This run uses the ASAP7 PDK with modified .lib files. The gates' delay, capacitance and power values were changed, so the results differ from those of the original ASAP7. The other PDK files (.lef, .gds, wire RC) are unchanged.

==> src/rtl/weight_enumerator.sv <==
// weight_enumerator: streams every 4-bit word whose popcount matches a one-hot weight code.
// Optional out_index port and burst-position counter enabled by defining WENUM_INDEX_EN.
module weight_enumerator #(
    parameter bit DESCENDING = 1'b0
) (
    input  logic       clk,
    input  logic       rst,
    input  logic       ena,
    input  logic       cmd_valid,
    output logic       cmd_ready,
    input  logic [4:0] weight,
    output logic       out_valid,
    input  logic       out_ready,
    output logic [3:0] out_word,
    output logic       out_last,
    output logic       err
`ifdef WENUM_INDEX_EN
    ,
    output logic [2:0] out_index
`endif
);
    localparam logic IDLE = 1'b0;
    localparam logic EMIT = 1'b1;

    logic       state_q, state_d;
    logic [2:0] k_q, k_d;
    logic [3:0] word_q, word_d;
    logic       err_q, err_d;
    logic       onehot, load, xfer, has_next;
    logic [2:0] cmd_k;
    logic [3:0] first_word, next_word, cand;

    function automatic logic [2:0] pop4(input logic [3:0] w);
        return 3'(w[0]) + 3'(w[1]) + 3'(w[2]) + 3'(w[3]);
    endfunction

    // Scan order makes the last match the nearest word in the chosen direction.
    always_comb begin
        has_next = 1'b0;
        next_word = word_q;
        cand = 4'd0;
        for (int j = 0; j < 16; j++) begin
            cand = DESCENDING ? 4'(j) : 4'(15 - j);
            if ((DESCENDING ? cand < word_q : cand > word_q) && pop4(cand) == k_q) begin
                has_next = 1'b1;
                next_word = cand;
            end
        end
    end

    always_comb begin
        onehot = (weight != 5'd0) && ((weight & (weight - 5'd1)) == 5'd0);
        cmd_k = weight[4] ? 3'd4 : weight[3] ? 3'd3 : weight[2] ? 3'd2 : weight[1] ? 3'd1 : 3'd0;
        first_word = DESCENDING ? ~4'((5'd1 << (3'd4 - cmd_k)) - 5'd1)
                                : 4'((5'd1 << cmd_k) - 5'd1);
        cmd_ready = ena & ~rst & (state_q == IDLE);
        out_valid = ena & ~rst & (state_q == EMIT);
        load = cmd_valid & cmd_ready & onehot;
        xfer = out_valid & out_ready;
        state_d = load ? EMIT : (xfer & ~has_next) ? IDLE : state_q;
        k_d = load ? cmd_k : k_q;
        word_d = load ? first_word : (xfer & has_next) ? next_word : word_q;
        err_d = cmd_valid & cmd_ready & ~onehot;
    end

    always_ff @(posedge clk) begin
        if (rst) begin
            state_q <= IDLE;
            k_q <= 3'd0;
            word_q <= 4'd0;
            err_q <= 1'b0;
        end else begin
            state_q <= state_d;
            k_q <= k_d;
            word_q <= word_d;
            err_q <= err_d;
        end
    end

    assign out_word = word_q;
    assign out_last = (state_q == EMIT) & ~has_next;
    assign err = err_q;

`ifdef WENUM_INDEX_EN
    logic [2:0] idx_q, idx_d;

    always_comb begin
        idx_d = load ? 3'd0 : (xfer & has_next) ? idx_q + 3'd1 : idx_q;
    end

    always_ff @(posedge clk) begin
        if (rst) idx_q <= 3'd0;
        else idx_q <= idx_d;
    end

    assign out_index = idx_q;
`endif
endmodule

==> config.mk <==
export PLATFORM = asap7
export DESIGN_NAME = weight_enumerator
export DESIGN_NICKNAME = d
export VERILOG_FILES = /design/src/rtl/weight_enumerator.sv
export SDC_FILE = /design/constraint.sdc
export NUM_CORES = 1
export LEC_CHECK = 0
export BUFFER_PORTS_ARGS = -buffer_cell BUFx2_ASAP7_75t_R
export CAP_MARGIN = 20
export CORE_UTILIZATION = 51
export CORNER = WC
export CTS_BUF_LIST = BUFx2_ASAP7_75t_R BUFx4_ASAP7_75t_R BUFx8_ASAP7_75t_R
export DETAILED_ROUTE_END_ITERATION = 16
export PLACE_DENSITY = 0.86
export SYNTH_ARGS = -nofsm -noshare
export SYNTH_HDL_FRONTEND = slang
export SYNTH_SLANG_ARGS = --single-unit
export WC_NLDM_LIB_FILES = /design/modified/asap7sc7p5t_AO_RVT_SS_nldm_211120.lib /design/modified/asap7sc7p5t_INVBUF_RVT_SS_nldm_220122.lib /design/modified/asap7sc7p5t_OA_RVT_SS_nldm_211120.lib /design/modified/asap7sc7p5t_SIMPLE_RVT_SS_nldm_211120.lib /design/modified/asap7sc7p5t_SEQ_RVT_SS_nldm_220123.lib
==> constraint.sdc <==
# times in ps, capacitances in fF
create_clock -name clk -period 870 [get_ports clk]
set_clock_uncertainty 20 [all_clocks]
set_input_delay 87 -clock clk [delete_from_list [all_inputs] [get_ports clk]]
set_output_delay 87 -clock clk [all_outputs]
set_load 10 [all_outputs]
==> asap7_excerpts/config.mk <==
# Some lines of asap7/config.mk
# The design's config.mk overrides what is set with ?=.
export DONT_USE_CELLS          = *x1p*_ASAP7* *xp*_ASAP7*
export DONT_USE_CELLS          += SDF* ICG*
export PLACE_DENSITY ?= 0.60
export MIN_ROUTING_LAYER       ?= M2
export MIN_CLK_ROUTING_LAYER   ?= M4
export MAX_ROUTING_LAYER       ?= M7
==> asap7_excerpts/tech.lef <==
# Some lines of asap7/lef/asap7_tech_1x_201209.lef
LAYER M2
  TYPE ROUTING ;
  DIRECTION HORIZONTAL ;
  WIDTH 0.018 ;
  PITCH 0.045 0.036 ;
END M2
LAYER M3
  TYPE ROUTING ;
  DIRECTION VERTICAL ;
  PITCH 0.036 ;
  WIDTH 0.018 ;
END M3
LAYER M4
  TYPE ROUTING ;
  DIRECTION HORIZONTAL ;
  PITCH 0.048 ;
  WIDTH 0.024 ;
END M4
LAYER M5
  TYPE ROUTING ;
  DIRECTION VERTICAL ;
  PITCH 0.048 ;
  WIDTH 0.024 ;
END M5
LAYER M6
  TYPE ROUTING ;
  DIRECTION HORIZONTAL ;
  PITCH 0.064 ;
  WIDTH 0.032 ;
END M6
LAYER M7
  TYPE ROUTING ;
  DIRECTION VERTICAL ;
  PITCH 0.064 ;
  WIDTH 0.032 ;
  TYPE ROUTING ;
  DIRECTION VERTICAL ;
END M7
# Some lines of asap7/lef/asap7sc7p5t_28_R_1x_220121a.lef
SITE asap7sc7p5t
  CLASS CORE ;
  SIZE 0.054 BY 0.270 ;
END asap7sc7p5t
==> asap7_excerpts/setRC.tcl <==
# Some lines of asap7/setRC.tcl
# Resistance in kohm and capacitance in fF, per um of wire. Final timing uses extracted values instead.
set_layer_rc -layer M2 -resistance 4.62311E-02 -capacitance 1.84542E-01
set_layer_rc -layer M3 -resistance 3.63251E-02 -capacitance 1.53955E-01
set_layer_rc -layer M4 -resistance 2.03083E-02 -capacitance 1.89434E-01
set_layer_rc -layer M5 -resistance 1.93005E-02 -capacitance 1.71593E-01
set_layer_rc -layer M6 -resistance 1.18619E-02 -capacitance 1.76146E-01
set_layer_rc -layer M7 -resistance 1.25311E-02 -capacitance 1.47030E-01
set_wire_rc -signal -resistance 3.23151E-02 -capacitance 1.73323E-01
set_wire_rc -clock -resistance 5.13971E-02 -capacitance 1.44549E-01
==> asap7_excerpts/modified/cells.lib <==
/* modified .lib (not the original values) */
/* Excerpt of the modified library that the flow read. It holds, for a selection of cell families,
   the type with the most total area after synthesis of the first run. It also covers part of the
   worst setup path after synthesis of the first run. Delay tables are given for some arcs of that
   path, cut to the rows and columns near its slews and loads. Where several tables fit an arc's
   edges, the slowest sets its delay; tables that set no delay on this path are left out. The other
   tables are samples, cut to their first index points. Units and nominal conditions, the same in
   each file, are given once. Other cells, attributes and tables are omitted. */
/* /design/modified/asap7sc7p5t_AO_RVT_SS_nldm_211120.lib (modified) */
library (asap7sc7p5t_AO_RVT_SS_nldm_211120) {
  delay_model : table_lookup;
  capacitive_load_unit (1,ff);
  leakage_power_unit : "1pW";
  time_unit : "1ps";
  voltage_unit : "1V";
  nom_voltage : 0.63;
  lu_table_template (delay_template_7x7_x1) {
    variable_1 : input_net_transition;
    variable_2 : total_output_net_capacitance;
  }
  power_lut_template (power_template_7x7_x1) {
    variable_1 : input_transition_time;
    variable_2 : total_output_net_capacitance;
  }
  cell (AO21x1_ASAP7_75t_R) {
    area : 0.08748;
    leakage_power () {
      value : 1021.16;
    }
    pin (Y) {
      direction : output;
      function : "(A1 * A2) + (B)";
      internal_power () {
        related_pin : "B";
        when : "(!A1 * !A2)";
        rise_power (power_template_7x7_x1) {
          index_1 ("5, 10, 20");
          index_2 ("0.72, 1.44, 2.88");
          values ( \
            "0.0544945, 0.0562822, 0.0576484", \
            "0.052916, 0.0547728, 0.0562681", \
            "0.0500137, 0.0516566, 0.053517" \
          );
        }
      }
    }
    pin (A1) {
      direction : input;
      capacitance : 0.478491;
      rise_capacitance : 0.478491;
      fall_capacitance : 0.471566;
    }
    pin (A2) {
      direction : input;
      capacitance : 0.491274;
      rise_capacitance : 0.491053;
      fall_capacitance : 0.491274;
    }
    pin (B) {
      direction : input;
      capacitance : 0.492101;
      rise_capacitance : 0.488567;
      fall_capacitance : 0.492101;
    }
  }
  cell (AOI211x1_ASAP7_75t_R) {
    area : 0.17496;
    pin (Y) {
      direction : output;
      function : "(!A1 * !B * !C) + (!A2 * !B * !C)";
      timing () {
        related_pin : "B";
        timing_sense : negative_unate;
        timing_type : combinational;
        when : "(!A1 * A2 * !C)";
        cell_fall (delay_template_7x7_x1) {
          index_1 ("80, 160, 320");
          index_2 ("2.88, 5.76, 11.52");
          values ( \
            "68.5773, 91.7806, 131.332", \
            "95.305, 127.028, 175.171", \
            "132.792, 176.13, 243.401" \
          );
        }
      }
    }
    pin (A1) {
      direction : input;
      capacitance : 0.70748;
      rise_capacitance : 0.705065;
      fall_capacitance : 0.70748;
    }
    pin (A2) {
      direction : input;
      capacitance : 0.783862;
      rise_capacitance : 0.775026;
      fall_capacitance : 0.783862;
    }
    pin (B) {
      direction : input;
      capacitance : 0.762708;
      rise_capacitance : 0.754585;
      fall_capacitance : 0.762708;
    }
    pin (C) {
      direction : input;
      capacitance : 0.8411;
      rise_capacitance : 0.8411;
      fall_capacitance : 0.838449;
    }
  }
}
/* /design/modified/asap7sc7p5t_INVBUF_RVT_SS_nldm_220122.lib (modified) */
library (asap7sc7p5t_INVBUF_RVT_SS_nldm_211120) {
  lu_table_template (delay_template_7x7_x1) {
    variable_1 : input_net_transition;
    variable_2 : total_output_net_capacitance;
  }
  cell (BUFx3_ASAP7_75t_R) {
    area : 0.08748;
    leakage_power () {
      value : 2687.41;
    }
    pin (Y) {
      direction : output;
      function : "A";
      timing () {
        related_pin : "A";
        timing_sense : positive_unate;
        timing_type : combinational;
        cell_rise (delay_template_7x7_x1) {
          index_1 ("5, 10, 20");
          index_2 ("1.44, 2.88");
          values ( \
            "38.0376, 44.6816", \
            "41.1572, 47.7729", \
            "47.7719, 54.3437" \
          );
        }
      }
    }
    pin (A) {
      direction : input;
      capacitance : 0.68174;
      rise_capacitance : 0.681681;
      fall_capacitance : 0.68174;
    }
  }
  cell (INVx1_ASAP7_75t_R) {
    area : 0.04374;
    leakage_power () {
      value : 579.87;
    }
    pin (Y) {
      direction : output;
      function : "!A";
    }
    pin (A) {
      direction : input;
      capacitance : 0.654006;
      rise_capacitance : 0.654006;
      fall_capacitance : 0.653267;
    }
  }
  cell (INVx4_ASAP7_75t_R) {
    area : 0.08748;
    pin (Y) {
      direction : output;
      function : "!A";
      timing () {
        related_pin : "A";
        timing_sense : negative_unate;
        timing_type : combinational;
        cell_rise (delay_template_7x7_x1) {
          index_1 ("40, 80, 160, 320");
          index_2 ("2.88, 5.76");
          values ( \
            "31.5116, 42.7359", \
            "41.5745, 57.327", \
            "54.3608, 75.8195", \
            "70.3171, 100.139" \
          );
        }
      }
    }
    pin (A) {
      direction : input;
      capacitance : 2.45316;
      rise_capacitance : 2.45316;
      fall_capacitance : 2.451;
    }
  }
}
/* /design/modified/asap7sc7p5t_OA_RVT_SS_nldm_211120.lib (modified) */
library (asap7sc7p5t_OA_RVT_SS_nldm_211120) {
  lu_table_template (delay_template_7x7_x1) {
    variable_1 : input_net_transition;
    variable_2 : total_output_net_capacitance;
  }
  cell (OA31x2_ASAP7_75t_R) {
    area : 0.2187;
    pin (Y) {
      direction : output;
      function : "(A1 * B1) + (A2 * B1) + (A3 * B1)";
      timing () {
        related_pin : "A1";
        timing_sense : positive_unate;
        timing_type : combinational;
        cell_rise (delay_template_7x7_x1) {
          index_1 ("40, 80");
          index_2 ("1.44, 2.88");
          values ( \
            "72.5025, 81.4583", \
            "90.3607, 99.4349" \
          );
        }
      }
    }
    pin (A1) {
      direction : input;
      capacitance : 0.771881;
      rise_capacitance : 0.762527;
      fall_capacitance : 0.771881;
    }
    pin (A2) {
      direction : input;
      capacitance : 0.775884;
      rise_capacitance : 0.768698;
      fall_capacitance : 0.775884;
    }
    pin (A3) {
      direction : input;
      capacitance : 0.943845;
      rise_capacitance : 0.943845;
      fall_capacitance : 0.940893;
    }
    pin (B1) {
      direction : input;
      capacitance : 0.438189;
      rise_capacitance : 0.438189;
      fall_capacitance : 0.43283;
    }
  }
  cell (OAI21x1_ASAP7_75t_R) {
    area : 0.11664;
    leakage_power () {
      value : 1699.2;
    }
    pin (Y) {
      direction : output;
      function : "(!A1 * !A2) + (!B)";
    }
    pin (A1) {
      direction : input;
      capacitance : 0.966546;
      rise_capacitance : 0.966546;
      fall_capacitance : 0.957371;
    }
    pin (A2) {
      direction : input;
      capacitance : 0.821905;
      rise_capacitance : 0.821905;
      fall_capacitance : 0.820149;
    }
    pin (B) {
      direction : input;
      capacitance : 1.09751;
      rise_capacitance : 1.09664;
      fall_capacitance : 1.09751;
    }
  }
}
/* /design/modified/asap7sc7p5t_SIMPLE_RVT_SS_nldm_211120.lib (modified) */
library (asap7sc7p5t_SIMPLE_RVT_SS_nldm_211120) {
  lu_table_template (delay_template_7x7_x1) {
    variable_1 : input_net_transition;
    variable_2 : total_output_net_capacitance;
  }
  power_lut_template (power_template_7x7_x1) {
    variable_1 : input_transition_time;
    variable_2 : total_output_net_capacitance;
  }
  cell (AND3x1_ASAP7_75t_R) {
    area : 0.08748;
    leakage_power () {
      value : 844.368;
    }
    pin (Y) {
      direction : output;
      function : "(A * B * C)";
      internal_power () {
        related_pin : "C";
        rise_power (power_template_7x7_x1) {
          index_1 ("5, 10");
          index_2 ("0.72, 1.44, 2.88");
          values ( \
            "0.0420009, 0.0435617, 0.0451665", \
            "0.0409986, 0.0425247, 0.0441279" \
          );
        }
      }
    }
    pin (A) {
      direction : input;
      capacitance : 0.685835;
      rise_capacitance : 0.683808;
      fall_capacitance : 0.685835;
    }
    pin (B) {
      direction : input;
      capacitance : 0.638916;
      rise_capacitance : 0.638916;
      fall_capacitance : 0.62748;
    }
    pin (C) {
      direction : input;
      capacitance : 0.637929;
      rise_capacitance : 0.637929;
      fall_capacitance : 0.624282;
    }
  }
  cell (AND4x1_ASAP7_75t_R) {
    area : 0.10206;
    pin (Y) {
      direction : output;
      function : "(A * B * C * D)";
      timing () {
        related_pin : "A";
        timing_sense : positive_unate;
        timing_type : combinational;
        cell_rise (delay_template_7x7_x1) {
          index_1 ("80, 160");
          index_2 ("0.72, 1.44");
          values ( \
            "106.913, 119.128", \
            "133.016, 145.45" \
          );
        }
      }
    }
    pin (A) {
      direction : input;
      capacitance : 0.691326;
      rise_capacitance : 0.690504;
      fall_capacitance : 0.691326;
    }
    pin (B) {
      direction : input;
      capacitance : 0.638676;
      rise_capacitance : 0.638676;
      fall_capacitance : 0.627665;
    }
    pin (C) {
      direction : input;
      capacitance : 0.634136;
      rise_capacitance : 0.634136;
      fall_capacitance : 0.62121;
    }
    pin (D) {
      direction : input;
      capacitance : 0.658101;
      rise_capacitance : 0.658101;
      fall_capacitance : 0.643502;
    }
  }
  cell (NAND2x1_ASAP7_75t_R) {
    area : 0.08748;
    leakage_power () {
      value : 866.915;
    }
    pin (Y) {
      direction : output;
      function : "(!A) + (!B)";
      timing () {
        related_pin : "A";
        timing_sense : negative_unate;
        timing_type : combinational;
        cell_rise (delay_template_7x7_x1) {
          index_1 ("5, 10, 20");
          index_2 ("0.72, 1.44");
          values ( \
            "22.9462, 30.2222", \
            "25.4667, 32.8051", \
            "30.8897, 38.1836" \
          );
        }
      }
    }
    pin (A) {
      direction : input;
      capacitance : 1.25786;
      rise_capacitance : 1.25786;
      fall_capacitance : 1.21369;
    }
    pin (B) {
      direction : input;
      capacitance : 1.25724;
      rise_capacitance : 1.25712;
      fall_capacitance : 1.25724;
    }
  }
  cell (NOR2x1_ASAP7_75t_R) {
    area : 0.08748;
    leakage_power () {
      value : 1068.5;
    }
    pin (Y) {
      direction : output;
      function : "(!A * !B)";
    }
    pin (A) {
      direction : input;
      capacitance : 1.06243;
      rise_capacitance : 1.03179;
      fall_capacitance : 1.06243;
    }
    pin (B) {
      direction : input;
      capacitance : 1.07989;
      rise_capacitance : 1.07989;
      fall_capacitance : 1.07794;
    }
  }
  cell (NOR2x2_ASAP7_75t_R) {
    area : 0.1458;
    pin (Y) {
      direction : output;
      function : "(!A * !B)";
      timing () {
        related_pin : "A";
        timing_sense : negative_unate;
        timing_type : combinational;
        cell_rise (delay_template_7x7_x1) {
          index_1 ("80, 160, 320");
          index_2 ("2.88, 5.76");
          values ( \
            "62.4445, 84.7438", \
            "75.2113, 104.081", \
            "87.6445, 127.06" \
          );
        }
      }
    }
    pin (A) {
      direction : input;
      capacitance : 2.04545;
      rise_capacitance : 1.98715;
      fall_capacitance : 2.04545;
    }
    pin (B) {
      direction : input;
      capacitance : 2.17776;
      rise_capacitance : 2.17776;
      fall_capacitance : 2.17491;
    }
  }
  cell (OR3x1_ASAP7_75t_R) {
    area : 0.08748;
    leakage_power () {
      value : 612.887;
    }
    pin (Y) {
      direction : output;
      function : "(A) + (B) + (C)";
      timing () {
        related_pin : "A";
        timing_sense : positive_unate;
        timing_type : combinational;
        cell_rise (delay_template_7x7_x1) {
          index_1 ("5, 10, 20");
          index_2 ("0.72, 1.44, 2.88");
          values ( \
            "28.4912, 35.709, 49.5399", \
            "31.0741, 38.3274, 52.2234", \
            "36.2251, 43.4399, 57.178" \
          );
        }
      }
    }
    pin (A) {
      direction : input;
      capacitance : 0.604097;
      rise_capacitance : 0.604097;
      fall_capacitance : 0.603283;
    }
    pin (B) {
      direction : input;
      capacitance : 0.561993;
      rise_capacitance : 0.55474;
      fall_capacitance : 0.561993;
    }
    pin (C) {
      direction : input;
      capacitance : 0.562566;
      rise_capacitance : 0.552739;
      fall_capacitance : 0.562566;
    }
  }
  cell (XNOR2x2_ASAP7_75t_R) {
    area : 0.16038;
    leakage_power () {
      value : 2853.57;
    }
    pin (Y) {
      direction : output;
      function : "(A * B) + (!A * !B)";
      timing () {
        related_pin : "A";
        timing_sense : positive_unate;
        timing_type : combinational;
        when : "B";
        cell_rise (delay_template_7x7_x1) {
          index_1 ("5, 10, 20");
          index_2 ("1.44, 2.88, 5.76");
          values ( \
            "46.4053, 54.9694, 69.7667", \
            "48.3312, 56.8983, 71.697", \
            "52.1268, 60.6783, 75.4816" \
          );
        }
      }
    }
    pin (A) {
      direction : input;
      capacitance : 0.929257;
      rise_capacitance : 0.928418;
      fall_capacitance : 0.929257;
    }
    pin (B) {
      direction : input;
      capacitance : 0.884555;
      rise_capacitance : 0.884555;
      fall_capacitance : 0.796857;
    }
  }
}
/* /design/modified/asap7sc7p5t_SEQ_RVT_SS_nldm_220123.lib (modified) */
library (asap7sc7p5t_SEQ_RVT_SS_nldm_220123) {
  lu_table_template (delay_template_7x7) {
    variable_1 : input_net_transition;
    variable_2 : total_output_net_capacitance;
  }
  power_lut_template (passive_power_template_7x1) {
    variable_1 : input_transition_time;
  }
  cell (DFFHQNx1_ASAP7_75t_R) {
    area : 0.2916;
    leakage_power () {
      value : 2014.87;
    }
    pin (QN) {
      direction : output;
      function : "IQN";
      timing () {
        related_pin : "CLK";
        timing_sense : non_unate;
        timing_type : rising_edge;
        cell_fall (delay_template_7x7) {
          index_1 ("5, 10");
          index_2 ("5.76, 11.52");
          values ( \
            "158.585, 203.824", \
            "161.234, 206.465" \
          );
        }
      }
    }
    pin (CLK) {
      direction : input;
      capacitance : 0.509167;
      rise_capacitance : 0.509086;
      fall_capacitance : 0.509167;
      internal_power () {
        when : "(!D * !QN)";
        fall_power (passive_power_template_7x1) {
          index_1 ("5, 10, 20");
          values ( \
            "0.347503, 0.345883, 0.342729" \
          );
        }
      }
    }
    pin (D) {
      direction : input;
      capacitance : 0.598188;
      rise_capacitance : 0.598188;
      fall_capacitance : 0.591269;
    }
    ff (IQN,IQNN) {
      clocked_on : "CLK";
      next_state : "!D";
    }
  }
}
(results with the modified .lib)
Word level (Yosys, flattened, before mapping)
Cells that the tools add are included.
- magnitude comparators: 15
- reduce and logical (&&, ||, !) cells: 22
- bitwise logic cells: 15
- muxes and demuxes: 38
- add/subtract/negate cells: 2
- equal/unequal tests: 4
- shifts and indexed selects: 1
- operators with widths (cell ; count):
    2-to-1 mux 4 bit ; 17
    > comparator 4 bit, first input constant ; 8
    2-to-1 mux 1 bit ; 18
    > comparator 3 x 4 -> 1 bit, first input constant ; 4
    logical AND 1 bit ; 16
    nonzero test 16 bit ; 1
    AND 1 bit ; 10
    > comparator 2 x 4 -> 1 bit, first input constant ; 2
    == test 2 x 3 -> 1 bit, first input constant ; 2
    AND 5 bit ; 1
    logical NOT 5 bit ; 1
    nonzero test 5 bit ; 1
    subtractor 5 x 1 -> 5 bit, second input constant ; 1
    > comparator 1 x 4 -> 1 bit, first input constant ; 1
    2-to-1 mux 2 bit ; 2
    NOT 1 bit ; 4
    nonzero test 2 bit ; 2
    << shifter 1 x 3 -> 4 bit, first input constant ; 1
    subtractor 4 x 1 -> 4 bit, second input constant ; 1
    == test 1 x 3 -> 1 bit, first input constant ; 1
    == test 3 bit, first input constant ; 1
    2-to-1 mux 3 bit ; 1
    AND reduction 2 bit ; 1
- register bits: 9
- output and inout bits: 8
- input bits: 10
- word-level logic and storage cells: 101

Depth between registers and ports, before layout
Gate-level depths: netlist of the first run.
- word-level depth: 21
- gate-level depth with buffers: 9
- gate-level depth less buffers: 6

Least setup slack after synthesis of the first run
No wires, ideal clock.
- path kind: reg-to-reg
- start point: register k_q[0]
- end point: register word_q[1], in the netlist out_word[1]
- data arrival time: 706.0 ps
- library setup time: 43.5 ps
- buffers on the path: 0
- period minus slack after synthesis: 769.5 ps
- cell stages (with the launch flop): 7
- slack: 100.5 ps
- required time: 806.5 ps
- cells stage by stage: DFFHQNx1 INVx4 AND4x2 AOI211x1 NOR2x2 AND4x1 OA31x2
- cells in the longest elaborated chain, start to end: 20
- elaborated cells on any way between the ends: 54
- those cells by class: eq/ne: 4; mux: 31; bitwise: 1; reduce/logical: 18
- ends and longest elaborated chain (what ; RTL line ; RTL):
    from (decl) ; 26 ; logic [2:0] k_q, k_d;
    from (signal assigned) ; 74 ; k_q <= k_d;
    == test 3 bit ; 44 ; if ((DESCENDING ? cand < word_q : cand > word_q) && pop4(cand) == k_q) begin
    logical AND 1 bit ; 44 ;
    2-to-1 mux 1 bit (15 in series) ; 44 ;
    AND 1 bit ; 62 ; word_d = load ? first_word : (xfer & has_next) ? next_word : word_q;
    nonzero test 2 bit (no line) ; -- ;
    AND reduction 2 bit (no line) ; -- ;
    to (signal assigned) ; 75 ; word_q <= word_d;
    to (decl) ; 27 ; logic [3:0] word_q, word_d;
Several ways; a longest one is shown, not always the timed one. The select of a mux whose other input is x is not followed.
A chain may end at the register's enable or synchronous reset.

Worst setup path in the final report of the first run
- start point: register k_q[0]
- end point: output out_last
- cells in the longest elaborated chain, start to end: 19
- elaborated cells on any way between the ends: 36
- those cells by class: eq/ne: 4; mux: 15; bitwise: 2; reduce/logical: 15
- ends and longest elaborated chain (what ; RTL line ; RTL):
    == test 3 bit ; 44 ;
    logical AND 1 bit ; 44 ;
    2-to-1 mux 1 bit (14 in series) ; 44 ;
    2-to-1 mux 1 bit (*) ; 44 ;
    NOT 1 bit (*) ; 81 ; assign out_last = (state_q == EMIT) & ~has_next;
    AND 1 bit (*) ; 81 ;
    to (decl) ; 15 ; output logic out_last,
Mark *: on every way between the ends. The rest lies on a longest branch, timed or not.

Use of the excerpt's cells after synthesis of the first run
- instances and area (library cell ; count ; area (µm²)):
    DFFHQNx1 ; 9 ; 2.624
    AO21x1 ; 9 ; 0.787
    AND3x1 ; 7 ; 0.612
    AND4x1 ; 6 ; 0.612
    INVx1 ; 13 ; 0.569
    NAND2x1 ; 6 ; 0.525
    NOR2x1 ; 6 ; 0.525
    OR3x1 ; 6 ; 0.525
    OAI21x1 ; 4 ; 0.467
    AOI211x1 ; 2 ; 0.350
    BUFx3 ; 4 ; 0.350
    OA31x2 ; 1 ; 0.219
    XNOR2x2 ; 1 ; 0.160
    NOR2x2 ; 1 ; 0.146
    INVx4 ; 1 ; 0.087
    types not in the excerpt (23) ; 43 ; 4.913
    total ; 119 ; 13.472

Slew, load and delay along the worst setup path after synthesis of the first run
No wires, ideal clock.
- path kind: reg-to-reg
- launch clock arrival: 0.0 ps
- arc by arc (library cell ; timing arc ; transitions ; input slew (ps) ; output load (fF) ; cell delay (ps)):
    DFFHQNx1 ; CLK->QN ; rise->fall ; 0.0 ; 7.04 ; 166.0
    INVx4 ; A->Y ; fall->rise ; 135.3 ; 4.23 ; 59.6
    AND4x2 ; C->Y ; rise->rise ; 77.1 ; 4.24 ; 144.9
    AOI211x1 ; B->Y ; rise->fall ; 89.4 ; 3.65 ; 78.2
    NOR2x2 ; A->Y ; fall->rise ; 119.8 ; 3.35 ; 73.0
    AND4x1 ; A->Y ; rise->rise ; 98.9 ; 0.76 ; 113.8
    OA31x2 ; A1->Y ; rise->rise ; 47.1 ; 0.60 ; 70.4
- data arrival time: 706.0 ps
- required time: 806.5 ps
- slack: 100.5 ps

(results with the modified .lib)
==> results.rst, run 1 <==
.. list-table::
   :header-rows: 1

   * - Metric
     - Value
   * - DRT M2 WL
     - 97 um
   * - Peak VDD IR
     - a little over 500 uV
   * - Leak
     - approximately 0.17 uW
   * - Final hold violations
     - 0
   * - I/O Buffers
     - 17
   * - Top-count cell post-synth
     - INVx1
   * - Dpl cells
     - 167
   * - M4 Routed Length
     - about 31 um
   * - Min Clock Period, post-route
     - 824 ps
   * - Power density relative to cell area
     - between 1000 and 1500 mW/mm2
   * - Worst Reg2Reg Path Length in Cells
     - 7
   * - CP startpoint kind
     - register
   * - Setup TNS after final layout
     - 0 ps
   * - Proportion of layout cells with a drive suffix above 1
     - approximately two fifths
   * - Main area contributors after synthesis
     - DFFHQNx1, AO21x1, AND3x1
   * - Top delay family on crit path
     - simple AND/OR/NAND/NOR gates
   * - Ant. Diodes
     - 0
   * - Area growth from synthesis to layout
     - 20.5%
   * - Top cell type by total area after synthesis
     - DFFHQNx1
   * - Total power draw
     - a little under 20 uW
   * - Largest net degree at the start of global routing
     - 12
   * - Clock Sink Count
     - 9
   * - Final period utilization
     - 94.7%
   * - Syn_nets
     - about 130
   * - Max Clock Freq
     - 1210 MHz
   * - Number of remaining DRC errors
     - 0
   * - Total number of yosys warnings
     - 1
   * - Slowest Stage Delay on Critical Path
     - roughly 160 ps
   * - Post-Syn Instances
     - ~120
   * - Sort of element at the end of the critical path
     - primary output
   * - Tightest hold margin
     - roughly 8 ps
   * - Final cell count without fillers
     - between 150 and 200
   * - Maximum level of the CTS H-tree
     - 1
   * - Commonest cells in the netlist
     - INVx1, AO21x1, DFFHQNx1
   * - Average cell area after synthesis
     - ~0.11 um2
   * - GRT Total Usage
     - roughly 7.7%
   * - Core Box Area
     - between 20 and 25 um2
   * - Routability cong.
     - around 0.52
   * - Crit-path slowest cell
     - DFFHQNx1
   * - Chain of cells forming the critical path
     - INVx4 > AND4x2 > AOI211x1 > AND2x2 > BUFx3
   * - Hold Path Depth
     - 2
   * - Tightest Pin Transition
     - approximately 160 ps
   * - Number of placement rows
     - 18
   * - Wire length of the first global-routing pass
     - 503 um
   * - Maximum fanout along the worst path
     - 8
   * - Die boundary width
     - ~7.1 um
   * - Cell chosen for the clock root
     - BUFx2
   * - Util after Layout
     - 65.8%
   * - Category of the critical setup timing path
     - reg2out
   * - Clock latency on the worst-skew pair
     - approximately 120 ps
   * - CTS clock-pin slew for the worst setup and hold paths
     - ~55 ps
   * - Unrepaired setup endpoints after global routing
     - false
   * - Buffers & Inverters on Critical Path
     - 2
   * - Maximum capacitance violations
     - 0
   * - Post-synthesis instance area
     - roughly 13 um2
   * - Initial Utilization
     - between 50% and 60%
   * - Die Y-Extent
     - roughly 7.1 um
   * - Required arrival time at the worst endpoint
     - between 700 and 800 ps
   * - Number of endpoints failing setup at the final stage
     - 0
   * - Class of the worst hold path
     - in2reg
   * - GR Overflow Total
     - 0
   * - Maximum clock path buffer count
     - 2
   * - Area taken by multi-input logic gates
     - 9.14 um2
   * - Post-synthesis cell type count
     - 38
   * - Ys flop type
     - DFFHQNx1
   * - Fraction of synthesis flops using an asynchronous set or reset pin
     - 0%
   * - Result of the run
     - completed
   * - IO Count
     - 18
   * - Remaining number of nets flagged by the antenna check after routing
     - 0
   * - Top Layer Used
     - M5
   * - Total Die Area
     - ~51 um2
   * - DRC marker count from the first detailed-route iteration
     - 34
   * - WP depth
     - 5
   * - TritonCTS clock tree
     - done
   * - Post-detailed-route via-to-cell ratio
     - about 6.9
   * - Max Transition Viols Final
     - 0
   * - Routed wire length
     - 306 um
   * - Nets
     - about 150
   * - Count of vias placed by the detailed router
     - around 1,200
   * - Register area share after synthesis
     - around 19%
   * - Worst slew margin relative to its limit
     - 50.5%
   * - Number of detailed-route iterations in the first pass
     - 3
   * - Num CTS Buffers
     - 3
   * - Post-detailed-placement half-perimeter wirelength
     - between 200 and 250 um
   * - Routed wire length per instance
     - 1.72 um
   * - Number of flip-flops and latches in the synthesized netlist
     - 9
   * - Fill count
     - approximately 130
   * - Worst EP arrival
     - 717 ps
   * - Top cell type's share of synthesized area
     - roughly 19%
   * - Total M3 wirelength after detailed routing
     - between 150 and 200 um
   * - Vias in the first global route
     - between 1,000 and 1,500
   * - Register Area
     - approximately 2.7 um2
## path summary, 6_finish.rpt
kind          startpoint           to  slack, ps
min reg2reg      state_q      state_q        147
min                  rst  out_word[3]          8
max reg2reg  out_word[3]  out_word[1]         66
max               k_q[0]     out_last         46
## sequential cells by signal, indices dropped and copies added (netlist names)
register and count:
err 1, k_q 3, out_word 4, state_q 1
## routing by layer
metal,GRT usage [%],up-vias
M1,-,474
M2,14.4,646
M3,17.3,97
M4,2.65,19
M5,2.79,0
M6,0,0
M7,0,-
## per-stage QoR
stage / worst slack, ps / cell area, um2
detailed placement: 78.8 / 15.2
finish: 46.4 / 16.2
CTS: 4.57 / 15.9
global route: 16.9 / 16.2
floorplan: 101 / 13.5
global placement: 88.9 / 15.2
## where the power goes
group	switching [uW]	internal [uW]	total [uW]
Sequential	0.156	7.59	7.76
Clock	3.89	3.00	6.90
Combinational	3.30	1.53	4.98
## placed cells by master (no fill, tap or decap), types with 2 or more instances in the layout
cell	Yosys	routed
NOR2x1	6	6
INVx1	13	13
DFFHQNx1	9	7
OR2x2	2	2
AOI22x1	2	2
AND2x2	4	4
BUFx6f	2	2
DFFHQNx2	0	2
AO32x1	4	4
OA211x2	3	3
BUFx2	3	26
AND3x1	7	7
OR5x1	2	2
OR3x1	6	6
AND4x1	6	6
NAND2x1	6	6
INVx2	2	2
OR4x1	3	3
AOI21x1	4	4
AOI211x1	2	2
AO21x1	9	9
OAI21x1	4	4
BUFx3	4	4
## final cells by class
type | instances | share of cell area [%]
inverter | 17 | 5.21
multi-input combinational | 84 | 56.3
timing repair buffer | 28 | 13.8
tap | 36 | 6.47
clock buffer | 4 | 1.80
sequential | 9 | 16.4
## logic make-up (layout without fill, tap and decap cells)
kind of cell / Yosys count / after routing / synth area share (%)
AOI/OAI and AO/OA: 33 / 33 / 29.8
xor gates and xnor gates: 1 / 1 / 1.19
buffers and inverters: 26 / 49 / 12.7
DFF: 9 / 9 / 19.5
and+or+nand+nor: 50 / 50 / 36.9
## what timing repair did
action | CTS | global route
hold buffers | 0 | 0
endpoints found under the setup margin | 1 | 1
resized for setup | 2 | 5
setup buffers | 5 | 2
pin swaps | 2 | 2
Note: power is estimated with default switching activity, not from simulation.
==> inputs of run 2 (changes only) <==
--- a/config.mk
+++ b/config.mk
@@ -11,7 +11,7 @@
 export CORNER = WC
 export CTS_BUF_LIST = BUFx2_ASAP7_75t_R BUFx4_ASAP7_75t_R BUFx8_ASAP7_75t_R
 export DETAILED_ROUTE_END_ITERATION = 16
-export PLACE_DENSITY = 0.86
+export PLACE_DENSITY = 0.75
 export SYNTH_ARGS = -nofsm -noshare
 export SYNTH_HDL_FRONTEND = slang
 export SYNTH_SLANG_ARGS = --single-unit
(results with the modified .lib)
==> run 2 against run 1 <==
Power fell by 0.19%. Clock power fell by 1%. Sequential power rose by 0.9%. Final area rose by 2.5%. Combinational power barely moved. Count of clock-buffer cells in the layout did not move. Core utilization rose by 1.7 points. Die area did not move. Highest routed layer unchanged.
==> results.rst, run 2 (synthesized netlist as in run 1, its figures left out) <==
.. list-table::
   :header-rows: 1

   * - Metric
     - Value
   * - IO Count
     - 18 (unchanged)
   * - Result of the run
     - completed
   * - Commonest non-fill, non-tap cells in the layout
     - BUFx2, INVx1, AO21x1
   * - Sort of element at the end of the critical path
     - primary output
   * - Largest net degree at the start of global routing
     - 12 (unchanged)
   * - Category of the critical setup timing path
     - reg2out
   * - Hold Buf Count CTS
     - 0 (unchanged)
   * - Setup TNS after final layout
     - 0 ps (unchanged)
   * - Util after Layout
     - 67.4% (+1.7 points)
   * - Class of the worst hold path
     - in2reg
   * - Die Y-Extent
     - 7.14 um (unchanged)
   * - Placed standard-cell area
     - 15.4 um2 (+1.4%)
   * - Tightest Pin Transition
     - 153 ps (-5.54 ps)
   * - I/O Buffers
     - 17 (unchanged)
   * - Count of vias placed by the detailed router
     - 1,187 (-4.0%)
   * - Area growth from synthesis to layout
     - 23.5%
   * - Maximum clock path buffer count
     - 2 (unchanged)
   * - Clock latency on the worst-skew pair
     - 113 ps (-4 ps)
   * - Nets
     - 159 (+3.9%)
   * - Die boundary width
     - 7.14 um (unchanged)
   * - Routed wire length
     - 290 um (-5.2%)
   * - Peak VDD IR
     - 920 uV (+81%)
   * - Maximum fanout along the worst path
     - 7 (-1)
   * - Total M3 wirelength after detailed routing
     - 144 um (-12%)
   * - Proportion of layout cells with a drive suffix above 1
     - 42.6% (+2.4 points)
   * - Maximum capacitance violations
     - 0 (unchanged)
   * - Area of all placed cells without fillers
     - 16.6 um2 (+2.5%)
   * - Final period utilization
     - 94.1% (-0.53 points)
   * - GRT Total Usage
     - 7.10% (-0.58 points)
   * - Number of endpoints failing setup at the final stage
     - 0 (unchanged)
   * - DRC marker count from the first detailed-route iteration
     - 39 (+15%)
   * - Number of flip-flops in the largest register
     - 4 (unchanged)
   * - M4 Routed Length
     - 37 um (+19%)
   * - Maximum level of the CTS H-tree
     - 1 (unchanged)
   * - Cell chosen for the clock root
     - BUFx2
   * - CTS clock-pin slew for the worst setup and hold paths
     - 57 ps (+2 ps)
   * - CP startpoint kind
     - register
   * - Wire length of the first global-routing pass
     - 471 um (-6.4%)
   * - Number of placement rows
     - 18 (unchanged)
   * - Min Clock Period, post-route
     - 819 ps (-4.65 ps)
   * - Initial Utilization
     - 54.6% (unchanged)
   * - Number of remaining DRC errors
     - 0 (unchanged)
   * - Total Die Area
     - 51.0 um2 (unchanged)
   * - Worst EP arrival
     - 712 ps (-5 ps)
   * - Max Transition Viols Final
     - 0 (unchanged)
   * - GR Overflow Total
     - 0 (unchanged)
   * - Most common cell after layout, fill and taps aside
     - BUFx2
   * - Number of detailed-route iterations in the first pass
     - 3 (unchanged)
   * - Num CTS Buffers
     - 3 (unchanged)
   * - Post-detailed-placement half-perimeter wirelength
     - 218 um (+0.51%)
   * - Routability cong.
     - 0.496 (-3.8%)
   * - Post-detailed-route via-to-cell ratio
     - 6.45 (-7.1%)
   * - Clock Sink Count
     - 9 (unchanged)
   * - DRT M2 WL
     - 99 um (+2.1%)
   * - Remaining number of nets flagged by the antenna check after routing
     - 0 (unchanged)
   * - TritonCTS clock tree
     - done
   * - Worst slew margin relative to its limit
     - 52.2% (+1.7 points)
   * - Leak
     - 0.175 uW (+5.0%)
   * - Vias in the first global route
     - 1,095 (-7.0%)
   * - Required arrival time at the worst endpoint
     - 763 ps (about the same)
   * - Unrepaired setup endpoints after global routing
     - false
   * - Core Box Area
     - 24.7 um2 (unchanged)
   * - Max Clock Freq
     - 1220 MHz (+0.57%)
   * - Final hold violations
     - 0 (unchanged)
   * - Ant. Diodes
     - 0 (unchanged)
   * - Power density relative to cell area
     - 1180 mW/mm2 (-2.6%)
   * - Routed wire length per instance
     - 1.58 um (-8.3%)
[run 2: changes by cell type in the layout (fill, tap and decap cells not counted)]
cell,delta
BUFx3,-2
BUFx2,+8
[run 2: final cells by class]
cell class,instances,area [um2]
multi-input cells,84,9.14
flip-flops and latches,9,2.65
well taps,36,1.05
fillers,149,8.03
repair buffers,34,2.65
inverters,17,0.846
clock buffers,4,0.292
[run 2: what timing repair did]
| item | in CTS | in global routing |
|---|---|---|
| endpoints found under the setup margin | 1 | 1 |
| setup buffers | 3 | 8 |
| pin swaps | 1 | 1 |
| resized for setup | 3 | 1 |
[run 2: worst paths after layout]
check / from / cells past startpoint / to / slack [ps]
setup / recovery: out_word[3] / 5 / out_last / 51
hold / removal: rst / 2 / k_q[1] / 12
setup reg to reg: k_q[0] / 7 / out_word[1] / 67
hold reg to reg: state_q / 2 / state_q / 146
[run 2: power by group]
group / internal (uW) / total (uW) / switching, uW / leakage (uW)
sequential: 7.59 / 7.83 / 0.232 / 0.0152
clock: 3.01 / 6.81 / 3.80 / 0.00358
combinational: 1.59 / 4.96 / 3.20 / 0.156
[run 2: per-stage QoR]
stage,power (uW),setup WS (ps),hold WS [ps],std cells
floorplan,11.6,101,84.7,119
finish,19.6,51.0,11.7,184
global route,20.2,30.7,8.87,184
CTS,19.3,13.9,12.4,176
global placement,12.8,105,146,169
detailed placement,12.8,96.7,146,169
[run 2: layer usage]
layer  global-route usage (%)  vias up  share of wire [%]
M7                          0        -                  0
M5                       1.52        0                3.1
M1                          -      486                  -
M2                       15.7      593                 34
M6                          0        0                  0
M3                       14.1       96                 50
M4                       3.31       12                 13
[run 2: worst max-delay path, stage by stage, from the launching register on]
cell      delay [ps]
DFFHQNx2         184
OR4x1            104
AND4x1            65
AOI211x1          64
AND2x2            92
BUFx3             90
==> inputs of run 3 (changes only) <==
--- a/config.mk
+++ b/config.mk
@@ -11,7 +11,7 @@
 export CORNER = WC
 export CTS_BUF_LIST = BUFx2_ASAP7_75t_R BUFx4_ASAP7_75t_R BUFx8_ASAP7_75t_R
 export DETAILED_ROUTE_END_ITERATION = 16
-export PLACE_DENSITY = 0.75
+export PLACE_DENSITY = 0.81
 export SYNTH_ARGS = -nofsm -noshare
 export SYNTH_HDL_FRONTEND = slang
 export SYNTH_SLANG_ARGS = --single-unit
(results with the modified .lib)
==> run 3 against run 2 <==
Register-to-register slack improved by 18 ps. Final cell count fell by 2.7%. Core utilization fell by 2.1 points. Critical path depth did not move. Worst hold slack improved by 1.7 ps. Non-clock buffer count fell by 5. Die area did not move. Final area fell by 3.1%. Via count rose by 1.9%. First-iteration DRC count fell by 51%.
==> results.rst, run 3 (synthesized netlist as in run 1, its figures left out) <==
.. list-table::
   :header-rows: 1

   * - Metric
     - Value
   * - Min Clock Period, post-route
     - 844 ps (+24.8 ps)
   * - Core Box Area
     - 24.7 um2 (unchanged)
   * - Die Y-Extent
     - 7.14 um (unchanged)
   * - GR Overflow Total
     - 0 (unchanged)
   * - Number of placement rows
     - 18 (unchanged)
   * - CP startpoint kind
     - register
   * - Number of remaining DRC errors
     - 0 (unchanged)
   * - Nets
     - 154 (-3.1%)
   * - Class of the worst hold path
     - in2reg
   * - Maximum capacitance violations
     - 0 (unchanged)
   * - Max Transition Viols Final
     - 0 (unchanged)
   * - M3 track demand over resource in global routing
     - 16.0% (+1.9 points)
   * - TritonCTS clock tree
     - done
   * - Total Die Area
     - 51.0 um2 (unchanged)
   * - Leak
     - 0.162 uW (-7.1%)
   * - I/O Buffers
     - 17 (unchanged)
   * - Post-detailed-placement half-perimeter wirelength
     - 224 um (+2.7%)
   * - Clock latency on the worst-skew pair
     - 113 ps (about the same)
   * - Count of vias placed by the detailed router
     - 1,210 (+1.9%)
   * - Required arrival time at the worst endpoint
     - 763 ps (about the same)
   * - Maximum level of the CTS H-tree
     - 1 (unchanged)
   * - Area growth from synthesis to layout
     - 19.7%
   * - Routability cong.
     - 0.511 (+2.9%)
   * - M4 usage
     - 2.98% (-0.33 points)
   * - Number of detailed-route iterations in the first pass
     - 2 (-1)
   * - Ant. Diodes
     - 0 (unchanged)
   * - Routed wire length
     - 292 um (+0.69%)
   * - CTS clock-pin slew for the worst setup and hold paths
     - 53 ps (-4 ps)
   * - Sort of element at the end of the critical path
     - primary output
   * - Max Clock Freq
     - 1190 MHz (-2.9%)
   * - Hold Buf Count CTS
     - 0 (unchanged)
   * - GRT Total Usage
     - 7.20% (+0.098 points)
   * - Vias in the first global route
     - 1,138 (+3.9%)
   * - Cell chosen for the clock root
     - BUFx2
   * - Most common cell after layout, fill and taps aside
     - BUFx2
   * - Num CTS Buffers
     - 3 (unchanged)
   * - Maximum clock path buffer count
     - 2 (unchanged)
   * - IO Count
     - 18 (unchanged)
   * - Post-detailed-route via-to-cell ratio
     - 6.76 (+4.8%)
   * - Clock Sink Count
     - 9 (unchanged)
   * - Number of endpoints failing setup at the final stage
     - 0 (unchanged)
   * - Wire length of the first global-routing pass
     - 470 um (-0.21%)
   * - Number of flip-flops in the largest register
     - 4 (unchanged)
   * - Worst slew margin relative to its limit
     - 50.3% (-2.0 points)
   * - Final hold violations
     - 0 (unchanged)
   * - Commonest non-fill, non-tap cells in the layout
     - BUFx2, INVx1, AO21x1
   * - Die boundary width
     - 7.14 um (unchanged)
   * - Power density relative to cell area
     - 1200 mW/mm2 (+1.6%)
   * - Total power draw
     - 19.3 uW (-1.5%)
   * - Worst EP arrival
     - 737 ps (+25 ps)
   * - Maximum fanout along the worst path
     - 6 (-1)
   * - Peak VDD IR
     - 670 uV (-27%)
   * - Result of the run
     - completed
   * - Proportion of layout cells with a drive suffix above 1
     - 39.9% (-2.7 points)
   * - Tightest Pin Transition
     - 159 ps (+6.29 ps)
   * - Initial Utilization
     - 54.6% (unchanged)
   * - Largest net degree at the start of global routing
     - 12 (unchanged)
   * - Unrepaired setup endpoints after global routing
     - false
   * - Remaining number of nets flagged by the antenna check after routing
     - 0 (unchanged)
   * - Fill count
     - 136 (-8.7%)
   * - Setup TNS after final layout
     - 0 ps (unchanged)
   * - DRC marker count from the first detailed-route iteration
     - 19 (-51%)
   * - Final period utilization
     - 97.0% (+2.8 points)
   * - Layer with the highest usage after global routing
     - M3
   * - Routed wire length per instance
     - 1.63 um (+3.5%)
   * - Category of the critical setup timing path
     - reg2out
   * - M2 track demand over resource
     - 14.1% (-1.7 points)
-- run 3: area by class of cell --
type	instances	area, um2	area share [%]
flip-flops and latches	9	2.64	16.4
well taps	36	1.05	6.51
repair buffers	29	2.16	13.4
inverters	17	0.846	5.24
clock buffers	4	0.292	1.81
multi-input cells	84	9.14	56.7
-- run 3: stage by stage --
| stage | hold slack [ps] | cell area, um2 | setup slack, ps | instances | utilization [%] |
|---|---|---|---|---|---|
| floorplan | 84.7 | 13.5 | 101 | 119 | - |
| global placement | 145 | 15.4 | 111 | 169 | 62.2 |
| detailed placement | 147 | 15.4 | 105 | 169 | 62.2 |
| CTS | 14.8 | 15.9 | 7.33 | 176 | 64.4 |
| global route | 13.7 | 16.1 | 0.557 | 179 | 65.4 |
| finish | 13.4 | 16.1 | 26.3 | 179 | 65.4 |
-- run 3: critical path, cell delays in order, from the launching register on --
cell	delay, ps
DFFHQNx1	170
OR4x1	110
AND4x1	68
AOI211x1	81
AND2x2	102
BUFx3	91
-- run 3: timing repair --
| action | 4_1_cts | 5_1_grt |
|---|---|---|
| setup buffers | 3 | 3 |
| gates resized for setup | 1 | 2 |
| endpoints found under the setup margin | 1 | 1 |
| pin swaps | 1 | 0 |
| cloned | 0 | 0 |
-- run 3: final timing paths --
path	endpoint	cells after the start	start	slack, ps
setup / recovery	out_last	5	out_word[1]	26
hold / removal	state_q	2	rst	13
setup reg to reg	out_word[1]	7	k_q[0]	85
hold reg to reg	state_q	2	state_q	147
-- run 3: per-layer routing --
| layer | vias to the layer above | wire (um) |
|---|---|---|
| M3 | 74 | 153 |
| M1 | 476 | - |
| M5 | 0 | 8 |
| M2 | 643 | 104 |
| M4 | 17 | 27 |
| M6 | 0 | 0 |
| M7 | - | 0 |
-- run 3: power breakdown --
part / internal, uW / switching [uW]
sequential: 7.58 / 0.203
clock: 3.00 / 3.68
combinational: 1.48 / 3.20
